### src/rtl/agg_pkg.sv
// rtl/agg_pkg.sv - shared types and constants for the rule-aggregation sequencer
package agg_pkg;

   typedef enum logic [1:0] {
      IDLE = 2'd0,
      RUN  = 2'd1,
      DONE = 2'd2
   } agg_state_t;

   localparam logic [15:0] Q15_MAX    = 16'd32767;
   localparam logic [31:0] Q15_HALF   = 32'd16384;
   localparam int          RULE_IDX_W = 4;
   localparam int          ACC_W      = 20;

   localparam logic [RULE_IDX_W-1:0] CORNER_IDX [4] = '{4'd0, 4'd2, 4'd6, 4'd8};

   // Saturation happens once on the final sum, never per accumulation step.
   function automatic logic [15:0] sat_q15(input logic [ACC_W-1:0] acc);
      return (acc > {{(ACC_W-16){1'b0}}, Q15_MAX}) ? Q15_MAX : acc[15:0];
   endfunction

endpackage

### src/rtl/agg_seq_ctrl_if.sv
// rtl/agg_seq_ctrl_if.sv - operand and result handshake bundle for agg_seq_ctrl
interface agg_seq_ctrl_if;

   logic        reg_mode;
   logic        in_valid;
   logic        in_ready;
   logic [15:0] w00, w01, w02, w10, w11, w12, w20, w21, w22;
   logic [7:0]  g00, g01, g02, g10, g11, g12, g20, g21, g22;
   logic        out_valid;
   logic        out_ready;
   logic [15:0] S_w;
   logic [15:0] S_wg;

   modport master (
      output reg_mode, in_valid,
      output w00, w01, w02, w10, w11, w12, w20, w21, w22,
      output g00, g01, g02, g10, g11, g12, g20, g21, g22,
      output out_ready,
      input  in_ready, out_valid, S_w, S_wg
   );

   modport slave (
      input  reg_mode, in_valid,
      input  w00, w01, w02, w10, w11, w12, w20, w21, w22,
      input  g00, g01, g02, g10, g11, g12, g20, g21, g22,
      input  out_ready,
      output in_ready, out_valid, S_w, S_wg
   );

endinterface

### src/rtl/g_pct_to_q15.sv
// rtl/g_pct_to_q15.sv - constant table mapping percent singletons to Q1.15
module g_pct_to_q15
   import agg_pkg::*;
(
   input  logic [7:0]  g,
   output logic [15:0] gq
);

   logic [15:0] lut [256];

   // Table is fully elaborated from constants so no divider reaches silicon.
   for (genvar i = 0; i < 256; i++) begin : g_lut
      if (i >= 100) begin : g_sat
         assign lut[i] = Q15_MAX;
      end else begin : g_cal
         assign lut[i] = 16'((i * 32767 + 50) / 100);
      end
   end

   assign gq = lut[g];

endmodule

### src/rtl/agg_seq_ctrl.sv
// rtl/agg_seq_ctrl.sv - sequential rule aggregator sharing one multiplier across rules
module agg_seq_ctrl
   import agg_pkg::*;
(
   input  logic                  clk,
   input  logic                  rst_n,
   agg_seq_ctrl_if.slave         bus,
   output logic                  busy,
   output logic [RULE_IDX_W-1:0] rule_idx
);

   agg_state_t            state, state_nxt;
   logic                  mode_q;
   logic [15:0]           w_q [9];
   logic [7:0]            g_q [9];
   logic [15:0]           w_in [9];
   logic [7:0]            g_in [9];
   logic [RULE_IDX_W-1:0] step, run_idx, last_step;
   logic [ACC_W-1:0]      acc_w, acc_wg, sum_w, sum_wg;
   logic [15:0]           w_sel, gq, prod_q15, s_w_q, s_wg_q;
   logic [7:0]            g_sel;
   logic [31:0]           prod_full;
   logic [16:0]           prod_shr;
   logic                  accept, last_rule;

   assign w_in = '{bus.w00, bus.w01, bus.w02, bus.w10, bus.w11, bus.w12, bus.w20, bus.w21, bus.w22};
   assign g_in = '{bus.g00, bus.g01, bus.g02, bus.g10, bus.g11, bus.g12, bus.g20, bus.g21, bus.g22};

   assign accept    = bus.in_valid && (state == IDLE);
   assign last_step = mode_q ? 4'd8 : 4'd3;
   assign last_rule = (step == last_step);
   assign run_idx   = mode_q ? step : CORNER_IDX[step[1:0]];

   always_comb begin
      w_sel = '0;
      g_sel = '0;
      for (int i = 0; i < 9; i++) begin
         if (run_idx == 4'(i)) begin
            w_sel = w_q[i];
            g_sel = g_q[i];
         end
      end
   end

   g_pct_to_q15 u_g_lut (
      .g  (g_sel),
      .gq (gq)
   );

   // Round-half-up then clamp; the 32-bit intermediate cannot wrap for 16x16 operands.
   assign prod_full = ({16'd0, w_sel} * {16'd0, gq}) + Q15_HALF;
   assign prod_shr  = 17'(prod_full >> 15);
   assign prod_q15  = (prod_shr > {1'b0, Q15_MAX}) ? Q15_MAX : prod_shr[15:0];

   assign sum_w  = acc_w  + {{(ACC_W-16){1'b0}}, w_sel};
   assign sum_wg = acc_wg + {{(ACC_W-16){1'b0}}, prod_q15};

   always_ff @(posedge clk) begin
      if (!rst_n) state <= IDLE;
      else        state <= state_nxt;
   end

   always_comb begin
      state_nxt = state;
      case (state)
         IDLE:    if (accept)        state_nxt = RUN;
         RUN:     if (last_rule)     state_nxt = DONE;
         DONE:    if (bus.out_ready) state_nxt = IDLE;
         default:                    state_nxt = IDLE;
      endcase
   end

   always_ff @(posedge clk) begin
      if (!rst_n) begin
         mode_q <= 1'b0;
         step   <= '0;
         acc_w  <= '0;
         acc_wg <= '0;
         s_w_q  <= '0;
         s_wg_q <= '0;
         for (int i = 0; i < 9; i++) begin
            w_q[i] <= '0;
            g_q[i] <= '0;
         end
      end else begin
         case (state)
            IDLE: begin
               if (accept) begin
                  mode_q <= bus.reg_mode;
                  step   <= '0;
                  acc_w  <= '0;
                  acc_wg <= '0;
                  for (int i = 0; i < 9; i++) begin
                     w_q[i] <= w_in[i];
                     g_q[i] <= g_in[i];
                  end
               end
            end
            RUN: begin
               acc_w  <= sum_w;
               acc_wg <= sum_wg;
               if (last_rule) begin
                  s_w_q  <= sat_q15(sum_w);
                  s_wg_q <= sat_q15(sum_wg);
               end else begin
                  step <= step + 4'd1;
               end
            end
            default: ;
         endcase
      end
   end

   assign bus.in_ready  = (state == IDLE);
   assign bus.out_valid = (state == DONE);
   assign bus.S_w       = s_w_q;
   assign bus.S_wg      = s_wg_q;
   assign busy          = (state == RUN) || (state == DONE);
   assign rule_idx      = (state == RUN) ? run_idx : '0;

endmodule

### src/flat_wrapper.sv
// flat-port wrapper written by rule: the top's interface ports become plain ports
module agg_seq_ctrl_flat import agg_pkg::*;
  (clk, rst_n, busy, rule_idx, bus_reg_mode, bus_in_valid, bus_w00, bus_w01, bus_w02, bus_w10, bus_w11, bus_w12, bus_w20, bus_w21, bus_w22, bus_g00, bus_g01, bus_g02, bus_g10, bus_g11, bus_g12, bus_g20, bus_g21, bus_g22, bus_out_ready, bus_in_ready, bus_out_valid, bus_S_w, bus_S_wg);
  agg_seq_ctrl_if bus_i ();
  input  logic clk;
  input  logic rst_n;
  output logic busy;
  output logic [RULE_IDX_W-1:0] rule_idx;
  input wire logic [$bits(bus_i.reg_mode)-1:0] bus_reg_mode;
  input wire logic [$bits(bus_i.in_valid)-1:0] bus_in_valid;
  input wire logic [$bits(bus_i.w00)-1:0] bus_w00;
  input wire logic [$bits(bus_i.w01)-1:0] bus_w01;
  input wire logic [$bits(bus_i.w02)-1:0] bus_w02;
  input wire logic [$bits(bus_i.w10)-1:0] bus_w10;
  input wire logic [$bits(bus_i.w11)-1:0] bus_w11;
  input wire logic [$bits(bus_i.w12)-1:0] bus_w12;
  input wire logic [$bits(bus_i.w20)-1:0] bus_w20;
  input wire logic [$bits(bus_i.w21)-1:0] bus_w21;
  input wire logic [$bits(bus_i.w22)-1:0] bus_w22;
  input wire logic [$bits(bus_i.g00)-1:0] bus_g00;
  input wire logic [$bits(bus_i.g01)-1:0] bus_g01;
  input wire logic [$bits(bus_i.g02)-1:0] bus_g02;
  input wire logic [$bits(bus_i.g10)-1:0] bus_g10;
  input wire logic [$bits(bus_i.g11)-1:0] bus_g11;
  input wire logic [$bits(bus_i.g12)-1:0] bus_g12;
  input wire logic [$bits(bus_i.g20)-1:0] bus_g20;
  input wire logic [$bits(bus_i.g21)-1:0] bus_g21;
  input wire logic [$bits(bus_i.g22)-1:0] bus_g22;
  input wire logic [$bits(bus_i.out_ready)-1:0] bus_out_ready;
  output wire logic [$bits(bus_i.in_ready)-1:0] bus_in_ready;
  output wire logic [$bits(bus_i.out_valid)-1:0] bus_out_valid;
  output wire logic [$bits(bus_i.S_w)-1:0] bus_S_w;
  output wire logic [$bits(bus_i.S_wg)-1:0] bus_S_wg;
  assign bus_i.reg_mode = bus_reg_mode;
  assign bus_i.in_valid = bus_in_valid;
  assign bus_i.w00 = bus_w00;
  assign bus_i.w01 = bus_w01;
  assign bus_i.w02 = bus_w02;
  assign bus_i.w10 = bus_w10;
  assign bus_i.w11 = bus_w11;
  assign bus_i.w12 = bus_w12;
  assign bus_i.w20 = bus_w20;
  assign bus_i.w21 = bus_w21;
  assign bus_i.w22 = bus_w22;
  assign bus_i.g00 = bus_g00;
  assign bus_i.g01 = bus_g01;
  assign bus_i.g02 = bus_g02;
  assign bus_i.g10 = bus_g10;
  assign bus_i.g11 = bus_g11;
  assign bus_i.g12 = bus_g12;
  assign bus_i.g20 = bus_g20;
  assign bus_i.g21 = bus_g21;
  assign bus_i.g22 = bus_g22;
  assign bus_i.out_ready = bus_out_ready;
  assign bus_in_ready = bus_i.in_ready;
  assign bus_out_valid = bus_i.out_valid;
  assign bus_S_w = bus_i.S_w;
  assign bus_S_wg = bus_i.S_wg;
  agg_seq_ctrl u_core (.clk(clk), .rst_n(rst_n), .bus(bus_i), .busy(busy), .rule_idx(rule_idx));
endmodule
### config.mk
export PLATFORM = ihp-sg13g2
export DESIGN_NAME = agg_seq_ctrl_flat
export DESIGN_NICKNAME = d
export VERILOG_FILES = /design/src/rtl/agg_pkg.sv /design/src/rtl/agg_seq_ctrl_if.sv /design/src/rtl/g_pct_to_q15.sv /design/src/rtl/agg_seq_ctrl.sv /design/src/flat_wrapper.sv
export SDC_FILE = /design/constraint.sdc
export NUM_CORES = 1
export LEC_CHECK = 0
export BUFFER_PORTS_ARGS = -buffer_cell sg13g2_buf_4
export CELL_PAD_IN_SITES_DETAIL_PLACEMENT = 0
export CELL_PAD_IN_SITES_GLOBAL_PLACEMENT = 2
export CORE_ASPECT_RATIO = 1.75
export CORE_UTILIZATION = 36
export CTS_BUF_LIST = sg13g2_buf_8
export CTS_CLUSTER_SIZE = 6
export DETAILED_ROUTE_END_ITERATION = 10
export PLACE_DENSITY = 0.78
export SYNTH_ARGS = -nofsm -noshare
export SYNTH_HDL_FRONTEND = slang
export SYNTH_SLANG_ARGS = --single-unit
### constraint.sdc
create_clock -name clk -period 8.5 [get_ports clk]
set_clock_uncertainty 0.2 [all_clocks]
set_input_delay 1.275 -clock clk [delete_from_list [all_inputs] [get_ports clk]]
set_output_delay 1.275 -clock clk [all_outputs]
set_load 0.01 [all_outputs]
==> run summary, run 1 <==
number of setup violations in the final report - 0
Setup crit start - u_core.step[0]
Arr. time, crit path - 8.09 ns
Rel. slew slack - 0.6483
Synth area leaders - dfrbpq_1, xnor2_1, a22oi_1
synthesized instance count - 4,232
WL per Instance - 31.76 um
Placement Setup Slack - -0.03715 ns
drt pass-1 iters - 5
VDD IR-drop max - 4976 uV
die area - 177,400 sq um
path type of the worst min-delay path - reg -> reg
# nets final - 5,124
clock buffer count from CTS - 59
Core ar. - 147,100 sq um
Tapcells - 0
Initial DRC Count - 2,889
all-layer global routing usage - 0.1117
total power - 5895 uW
Tightest Pin Transition - 0.8818 ns
design area - 60,420 sq um
Ys Warns - 1
Final Hold Slack - 0.1060 ns
Critical R2R Launch - u_core.step[0]
FF-to-FF setup slack - 0.44 ns
wl on Metal2 - 84.54 mm
final period utilization - 0.9478
Post-Route Utilization - 0.4107
final hold violations - 0
Vias/cell - 6.433
CP Capture Type - flop
max-fanout violation count - 0
Critical Path Max Stage Delay - 0.34 ns
max-slew violations - 0
number of distinct library cells after synthesis - 41
P_leak - 5.616 uW
maximum capacitance violations - 0
initial core utilization - 0.3626
max frequency - 124.1 MHz
first-pass GRT wire length - 224.0 mm
dpl cell area - 57,710 sq um
sequential fraction of the synthesis area - 0.2692
Metal3 routed WL - 54.86 mm
register bit total from synthesis - 293
port bufs - 257
hold buffers post-CTS - 0
Synth Flop Type - dfrbpq_1
routed vias - 31,590
Syn-to-layout area delta - 13.28%
crit path max-delay cell type - a221oi_1
die extent in x - 326.0 um
Clock Latency Late Sink - 0.36 ns
status - complete, no violations
vias in the first global route - 29,120
min Tclk post-route - 8.056 ns
crit path max fanout - 8
area leader, netlist - dfrbpq_1
io pins - 260
cell with the most instances after synthesis - nand2_1
Die Y - 544.2 um
Post-Syn Area - 53,330 sq um
Antenna Cells - 0
GRT overflow - 0
layout cell share with drive strength beyond 1 - 0.1053
Syn Area/Cell - 12.60 sq um
TritonCTS clock tree - built
reg2reg end - u_core.acc_wg[18]
Final WS setup - 0.4436 ns
clock transition at the registers of the reported paths - 0.03 ns
final wirelength - 156.0 mm
Startpoint Class - flop
Post-DRT Antenna Nets - 0
RD Place Congestion - 0.5735
Sink Count - 293
R2R depth - 51
Power Dens Cells - 97.57 nW/um^2
largest net degree at the start of global routing - 9
row cnt - 134
drt drc - 0
Synth top area share - 0.2692
CTS Root Cell - buf_8
# H-tree levels - 3
clk buf depth - 3
Setup crit end - u_core.acc_wg[18]
CP Class - reg -> reg
Worst EP required - 8.54 ns
Commonest cells post-synth - nand2_1, nor2_1, a22oi_1
routed wl Metal4 - 16.47 mm
post-detail-place hpwl - 132.4 mm
initial antenna violation count - 1
==> through the flow <==
step / setup TNS, ns / std cells
finish: 0 / 4910
global route: -0.08288 / 4910
CTS: 0 / 4809
detailed placement: -0.2664 / 4733
global placement: -0.1045 / 4733
floorplan: 0 / 4525
==> routing by layer <==
layer	track usage	share of wire
Metal2	0.3098	0.54
Metal4	0.01639	0.11
Metal5	0	0.00053
Metal3	0.1399	0.35
==> registers in the layout, summed over array words and instances (netlist names) <==
register,cells
u_core.acc_w,20
u_core.acc_wg,20
u_core.bus.S_w,15
u_core.bus.S_wg,15
u_core.g_q,72
u_core.mode_q,1
u_core.state,2
u_core.step,4
u_core.w_q,144
==> placed cells by master (no fill, tap or decap), drive strengths merged <==
cell type  netlist  routed
nand3          114     114
or4              8       8
and3            28      28
o21ai          323     323
nor2           368     368
nor4            44      44
a21o            86      86
a21oi          292     292
or2             37      37
nand3b          18      18
mux2            38      38
nand2          377     377
or3             15      15
buf            523     905
nor2b           53      53
a221oi         121     121
nand4           42      42
xnor2          336     336
dfrbpq         293     293
tielo            1       2
a22oi          356     356
inv            299     302
and2           118     118
and4            19      19
tiehi            1     293
xor2           115     115
nor3           123     123
nand2b          84      84
==> how the worst min path moves through the flow <==
stage	cells past startpoint	start	end	slack [ns]
after CTS	2	u_core.acc_wg[9]	u_core.acc_wg[9]	0.11
after global placement	2	u_core.acc_wg[3]	u_core.acc_wg[3]	0.09
after floorplan	2	u_core.acc_wg[3]	u_core.acc_wg[3]	0.08
final	2	u_core.acc_wg[9]	u_core.acc_wg[9]	0.11
after detailed placement	2	u_core.acc_wg[9]	u_core.acc_wg[9]	0.1
after global routing	2	u_core.w_q[0][9]	u_core.w_q[0][9]	0.12
==> critical path, delay by kind of cell, from the launching register on <==
family | cells | cell delay (ns)
xor gates and xnor gates | 10 | 1.75
DFF | 1 | 0.24
muxes | 1 | 0.21
and+or+nand+nor | 11 | 1.36
AOI/OAI and AO/OA | 18 | 2.57
buffers and inverters | 11 | 1.63
==> layout make-up <==
class	count	area, sq um
fill	9713	86680
multi-input combinational	3115	32350
sequential	293	14360
timing repair buffer	840	8377
tie	295	2141
inverter	299	1633
clock buffer	65	1533
clock inverter	3	23.59
==> power by group <==
group | internal [uW] | switching (uW)
registers | 1980 | 42.3
clock network | 562 | 414
logic | 1140 | 1760
total | 3680 | 2210
==> repair_timing <==
| item | CTS | global route |
|---|---|---|
| setup buffers | 8 | 101 |
| pin swaps | 5 | 64 |
| gates cloned | 0 | 0 |
| endpoints found under the setup margin | 19 | 25 |
| gates resized for setup | 3 | 43 |
==> cells by family after synthesis <==
logic type | share of synthesized area
AOI/OAI and AO/OA | 0.2325
xor gates and xnor gates | 0.1228
buffers and inverters | 0.1266
DFF | 0.2692
and+or+nand+nor | 0.2358
other | 0.0002722
muxes | 0.01293
Note: power is estimated with default switching activity, not from simulation.
==> inputs of run 2 (changes only) <==
--- a/config.mk
+++ b/config.mk
@@ -5,6 +5,7 @@
 export SDC_FILE = /design/constraint.sdc
 export NUM_CORES = 1
 export LEC_CHECK = 0
+export ABC_AREA = 1
 export BUFFER_PORTS_ARGS = -buffer_cell sg13g2_buf_4
 export CELL_PAD_IN_SITES_DETAIL_PLACEMENT = 0
 export CELL_PAD_IN_SITES_GLOBAL_PLACEMENT = 2
@@ -13,7 +14,7 @@
 export CTS_BUF_LIST = sg13g2_buf_8
 export CTS_CLUSTER_SIZE = 6
 export DETAILED_ROUTE_END_ITERATION = 10
-export PLACE_DENSITY = 0.78
+export PLACE_DENSITY = 0.8
 export SYNTH_ARGS = -nofsm -noshare
 export SYNTH_HDL_FRONTEND = slang
 export SYNTH_SLANG_ARGS = --single-unit
==> run summary, run 2 <==
status - complete, no violations
all-layer global routing usage - 0.1031
Largest regs - u_core.w_q (144), u_core.g_q (72)
Clock Latency Late Sink - 0.35 ns
most frequent CP cell - nand2_2
Initial DRC Count - 1,647
Critical Path Max Stage Delay - 0.28 ns
Synth area leaders - dfrbpq_1, nand2_1, xnor2_1
TritonCTS clock tree - built
clock transition at the registers of the reported paths - 0.03 ns
Post-DRT Antenna Nets - 0
crit path max-delay cell type - dfrbpq_1
CTS Root Cell - buf_8
RD Place Congestion - 0.5720
simple-gate share of the synthesized area - 0.3464
WL per Instance - 27.18 um
P_leak - 4.897 uW
final wirelength - 127.6 mm
Sink Count - 293
Power Dens Cells - 107.9 nW/um^2
largest family of logic cells by synthesized area - simple AND/OR/NAND/NOR gates
area leader, netlist - dfrbpq_1
Die Y - 515.2 um
Startpoint Class - flop
vias in the first global route - 25,620
# nets final - 4,909
layout cell share with drive strength beyond 1 - 0.1227
first-pass GRT wire length - 186.3 mm
Total Neg Setup Slack - 0 ns
sequential fraction of the synthesis area - 0.3026
clock buffer count from CTS - 59
Tapcells - 0
drt drc - 0
# H-tree levels - 3
number of distinct library cells after synthesis - 37
routed vias - 26,060
Largest Register - u_core.w_q
cell with the most instances after synthesis - nand2_1
Vias/cell - 5.551
post-detail-place hpwl - 108.7 mm
max-fanout violation count - 0
initial core utilization - 0.3633
row cnt - 126
drt pass-1 iters - 5
Rel. slew slack - 0.7566
die extent in x - 309.4 um
Ys Warns - 1
Metal3 routed WL - 48.88 mm
largest net degree at the start of global routing - 9
mux share of post-synthesis cell area - 0
initial antenna violation count - 0
register bit total from synthesis - 293
number of setup violations in the final report - 0
clk buf depth - 3
Post-Syn Area - 47,430 sq um
path type of the worst min-delay path - reg -> reg
max frequency - 129.3 MHz
max FFs per register - 144
Synth Flop Type - dfrbpq_1
GRT overflow - 0
final period utilization - 0.9101
Compound-Gate Fraction of Synth Area - 0.1229
DR top layer - Metal5
VDD IR-drop max - 4220 uV
routed wl Metal4 - 5.586 mm
RSZ-0062 raised after global routing - no
maximum capacitance violations - 0
io pins - 260
Commonest cells post-synth - nand2_1, inv_1, nor2_1
final hold violations - 0
Synth top area share - 0.3026
die area - 159,400 sq um
CP Class - reg -> reg
Syn Area/Cell - 11.77 sq um
Final Hold Slack - 0.09756 ns
Tightest Pin Transition - 0.6103 ns
commonest non-fill, non-tap cell in the layout - nand2_1
Worst EP required - 8.52 ns
Arr. time, crit path - 7.75 ns
Syn-to-layout area delta - 14.80%
Antenna Cells - 0
port bufs - 257
most frequent cells in the layout - nand2_1, inv_1, nor2_1, o21ai_1, tiehi
Core ar. - 130,500 sq um
min Tclk post-route - 7.736 ns
CP Capture Type - flop
max-slew violations - 0
xor/xnor share of the synthesized area - 0.1145
crit path max fanout - 8
wl on Metal2 - 73.11 mm
synthesized instance count - 4,030
==> run 2: changes by cell type in the layout (fill, tap and decap cells not counted), moves of 72 or more <==
cell and delta:
a221oi_1 -106, a22oi_1 -304, and2_1 -78, buf_1 -265, inv_1 +193, nand2_1 +549
nand2_2 +100, nand3_1 +137, nor2_1 +72, xnor2_1 -120
==> run 2: worst paths after layout <==
path                            slack, ns               start  depth (start not counted)                   to
worst max-delay path                 0.76       u_core.mode_q                         71  u_core.bus.S_wg[11]
worst min-delay path                  0.1  u_core.w_q[0][109]                          2   u_core.w_q[0][109]
worst max register to register       0.76       u_core.mode_q                         71  u_core.bus.S_wg[11]
worst min register to register        0.1  u_core.w_q[0][109]                          2   u_core.w_q[0][109]
==> run 2: through the flow <==
| stage | util | std cells | setup WS, ns | cell area [sq um] | power (uW) |
|---|---|---|---|---|---|
| floorplan | - | 4323 | 2.268 | 49560 | 4230 |
| global placement | 0.4014 | 4585 | 0.2050 | 52400 | 4902 |
| detailed placement | 0.4014 | 4585 | 0.1074 | 52400 | 4903 |
| CTS | 0.4134 | 4653 | 0.09763 | 53960 | 5885 |
| global route | 0.4171 | 4695 | 0.02610 | 54450 | 6309 |
| finish | 0.4171 | 4695 | 0.7639 | 54450 | 5875 |
==> run 2: what timing repair did <==
action	in CTS	in global routing
hold endpoints to repair	0	0
hold buffers	0	0
resized for setup	0	28
setup buffers	0	42
endpoints found under the setup margin	0	24
==> run 2: layout make-up <==
class	instances	area, sq um
clock buffers	65	1533
multi-input cells	3015	27760
flip-flops and latches	293	14360
tie cells	295	2141
repair buffers	503	5645
inverters	521	2985
fillers	8785	76090
clock inverters	3	23.59
==> run 2: kinds of logic after synthesis <==
kind of cell              Yosys count
other                               2
xor gates and xnor gates          374
AOI/OAI and AO/OA                 608
DFF                               293
and+or+nand+nor                  2033
buffers and inverters             720
==> run 2: critical path, delay by kind of cell, from the launching register on <==
family | cells | cell delay [ns]
compound gates | 3 | 0.33
buf+inv | 9 | 1.21
flops | 1 | 0.28
simple gates | 47 | 3.66
xor+xnor | 12 | 1.93
==> run 2: routing by layer <==
metal / global-route usage / vias to the layer above
Metal4: 0.003335 / 5
Metal2: 0.2766 / 11630
Metal3: 0.1439 / 616
Metal5: 0 / -
Metal1: - / 13810
==> run 2: where the power goes <==
part	total, uW	internal [uW]	switching (uW)
combinational	2870	1060	1810
sequential	2020	1990	34.2
clock	978	562	412
total	5870	3610	2260
==> inputs of run 3 (changes only) <==
--- a/config.mk
+++ b/config.mk
@@ -14,7 +14,7 @@
 export CTS_BUF_LIST = sg13g2_buf_8
 export CTS_CLUSTER_SIZE = 6
 export DETAILED_ROUTE_END_ITERATION = 10
-export PLACE_DENSITY = 0.8
+export PLACE_DENSITY_LB_ADDON = 0.1
 export SYNTH_ARGS = -nofsm -noshare
 export SYNTH_HDL_FRONTEND = slang
 export SYNTH_SLANG_ARGS = --single-unit
==> run summary, run 3 (synthesis results as in run 2) <==
CTS Root Cell - buf_8
routed wl Metal4 - 6.167 mm
final period utilization - 0.9143
commonest non-fill, non-tap cell in the layout - nand2_1
die area - 159,400 sq um
VDD IR-drop max - 6344 uV
Clock Latency Late Sink - 0.34 ns
clock buffer count from CTS - 59
initial core utilization - 0.3633
max frequency - 128.7 MHz
Critical Path Max Stage Delay - 0.29 ns
path type of the worst min-delay path - reg -> reg
maximum capacitance violations - 0
first-pass GRT wire length - 189.4 mm
Post-Route Utilization - 0.4163
P_leak - 4.906 uW
vias in the first global route - 25,680
# nets final - 4,906
clock transition at the registers of the reported paths - 0.03 ns
initial antenna violation count - 0
Antenna Cells - 0
row cnt - 126
final wirelength - 130.0 mm
max-slew violations - 0
Arr. time, crit path - 7.78 ns
layout cell share with drive strength beyond 1 - 0.1191
Worst EP required - 8.51 ns
Post-DRT Antenna Nets - 0
WL per Instance - 27.69 um
RSZ-0062 raised after global routing - no
number of setup violations in the final report - 0
# H-tree levels - 3
drt drc - 0
Largest regs - u_core.w_q (144), u_core.g_q (72)
io pins - 260
CP Class - reg -> reg
Die Y - 515.2 um
most frequent cells in the layout - nand2_1, inv_1, nor2_1, o21ai_1, tiehi
DR top layer - Metal5
Core ar. - 130,500 sq um
TritonCTS clock tree - built
Sink Count - 293
routed vias - 26,080
clk buf depth - 3
final hold violations - 0
crit path max fanout - 8
Tightest Pin Transition - 0.3711 ns
all-layer global routing usage - 0.1054
largest net degree at the start of global routing - 9
max FFs per register - 144
Startpoint Class - flop
Initial DRC Count - 1,511
Total Neg Setup Slack - 0 ns
Largest Register - u_core.w_q
port bufs - 257
max-fanout violation count - 0
die extent in x - 309.4 um
CP Capture Type - flop
Tapcells - 0
GRT overflow - 0
status - complete, no violations
Syn-to-layout area delta - 14.56%
crit path max-delay cell type - dfrbpq_1
RD Place Congestion - 0.5470
Rel. slew slack - 0.8520
min Tclk post-route - 7.772 ns
Vias/cell - 5.557
most frequent CP cell - nand2_2
Metal3 routed WL - 50.15 mm
Power Dens Cells - 108.6 nW/um^2
drt pass-1 iters - 5
wl on Metal2 - 73.60 mm
hold buffers post-CTS - 0
post-detail-place hpwl - 112.1 mm
[run 3: cell count changes in the layout (fill, tap and decap cells not counted), sizes merged]
cell	delta
buf	-3
inv	+1
[run 3: power by group]
| part | total (uW) | switching, uW | internal [uW] |
|---|---|---|---|
| sequential | 2020 | 32.8 | 1990 |
| clock | 977 | 411 | 562 |
| combinational | 2900 | 1850 | 1050 |
[run 3: cell type report]
| cell class | instances | area [sq um] |
|---|---|---|
| tie | 295 | 2141 |
| multi-input combinational | 3015 | 27740 |
| clock inverter | 4 | 27.22 |
| inverter | 521 | 2983 |
| fill | 8771 | 76200 |
| sequential | 293 | 14360 |
| timing repair buffer | 500 | 5558 |
| clock buffer | 65 | 1533 |
[run 3: timing repair]
| item | 4_1_cts | 5_1_grt |
|---|---|---|
| endpoints found under the setup margin | 0 | 26 |
| setup buffers | 0 | 25 |
| resized for setup | 0 | 15 |
[run 3: path summary, 6_finish.rpt]
check / cells past startpoint / endpoint / from / slack, ns
setup / recovery: 69 / u_core.bus.S_wg[10] / u_core.step[1] / 0.73
hold / removal: 2 / u_core.w_q[0][95] / u_core.w_q[0][95] / 0.1
setup reg to reg: 69 / u_core.bus.S_wg[10] / u_core.step[1] / 0.73
hold reg to reg: 2 / u_core.w_q[0][95] / u_core.w_q[0][95] / 0.1
[run 3: worst max-delay path: cells and delay by family, from the launching register on]
family                 cells  cell delay, ns
AND/OR/NAND/NOR           50            4.09
AO/OA/AOI/OAI              2            0.29
flip-flops                 1            0.29
buffers and inverters      5            0.81
XOR/XNOR                  12            1.97
[run 3: metrics by stage]
step / worst slack [ns] / instance area (sq um) / hold WS (ns) / total power (uW) / instances
2_1_floorplan: 2.268 / 49560 / 0.07653 / 4230 / 4323
3_3_place_gp: 0.1852 / 52510 / 0.08756 / 4963 / 4599
3_5_place_dp: 0.1412 / 52510 / 0.09031 / 4965 / 4599
4_1_cts: 0.1457 / 54070 / 0.09960 / 5951 / 4668
5_1_grt: 0.01052 / 54340 / 0.1096 / 6342 / 4693
6_report: 0.7284 / 54340 / 0.09806 / 5901 / 4693
[run 3: layer usage]
| layer | vias to the layer above | GRT usage |
|---|---|---|
| Metal5 | - | 0 |
| Metal4 | 2 | 0.002736 |
| Metal3 | 653 | 0.1492 |
| Metal2 | 11600 | 0.2811 |
| Metal1 | 13820 | - |
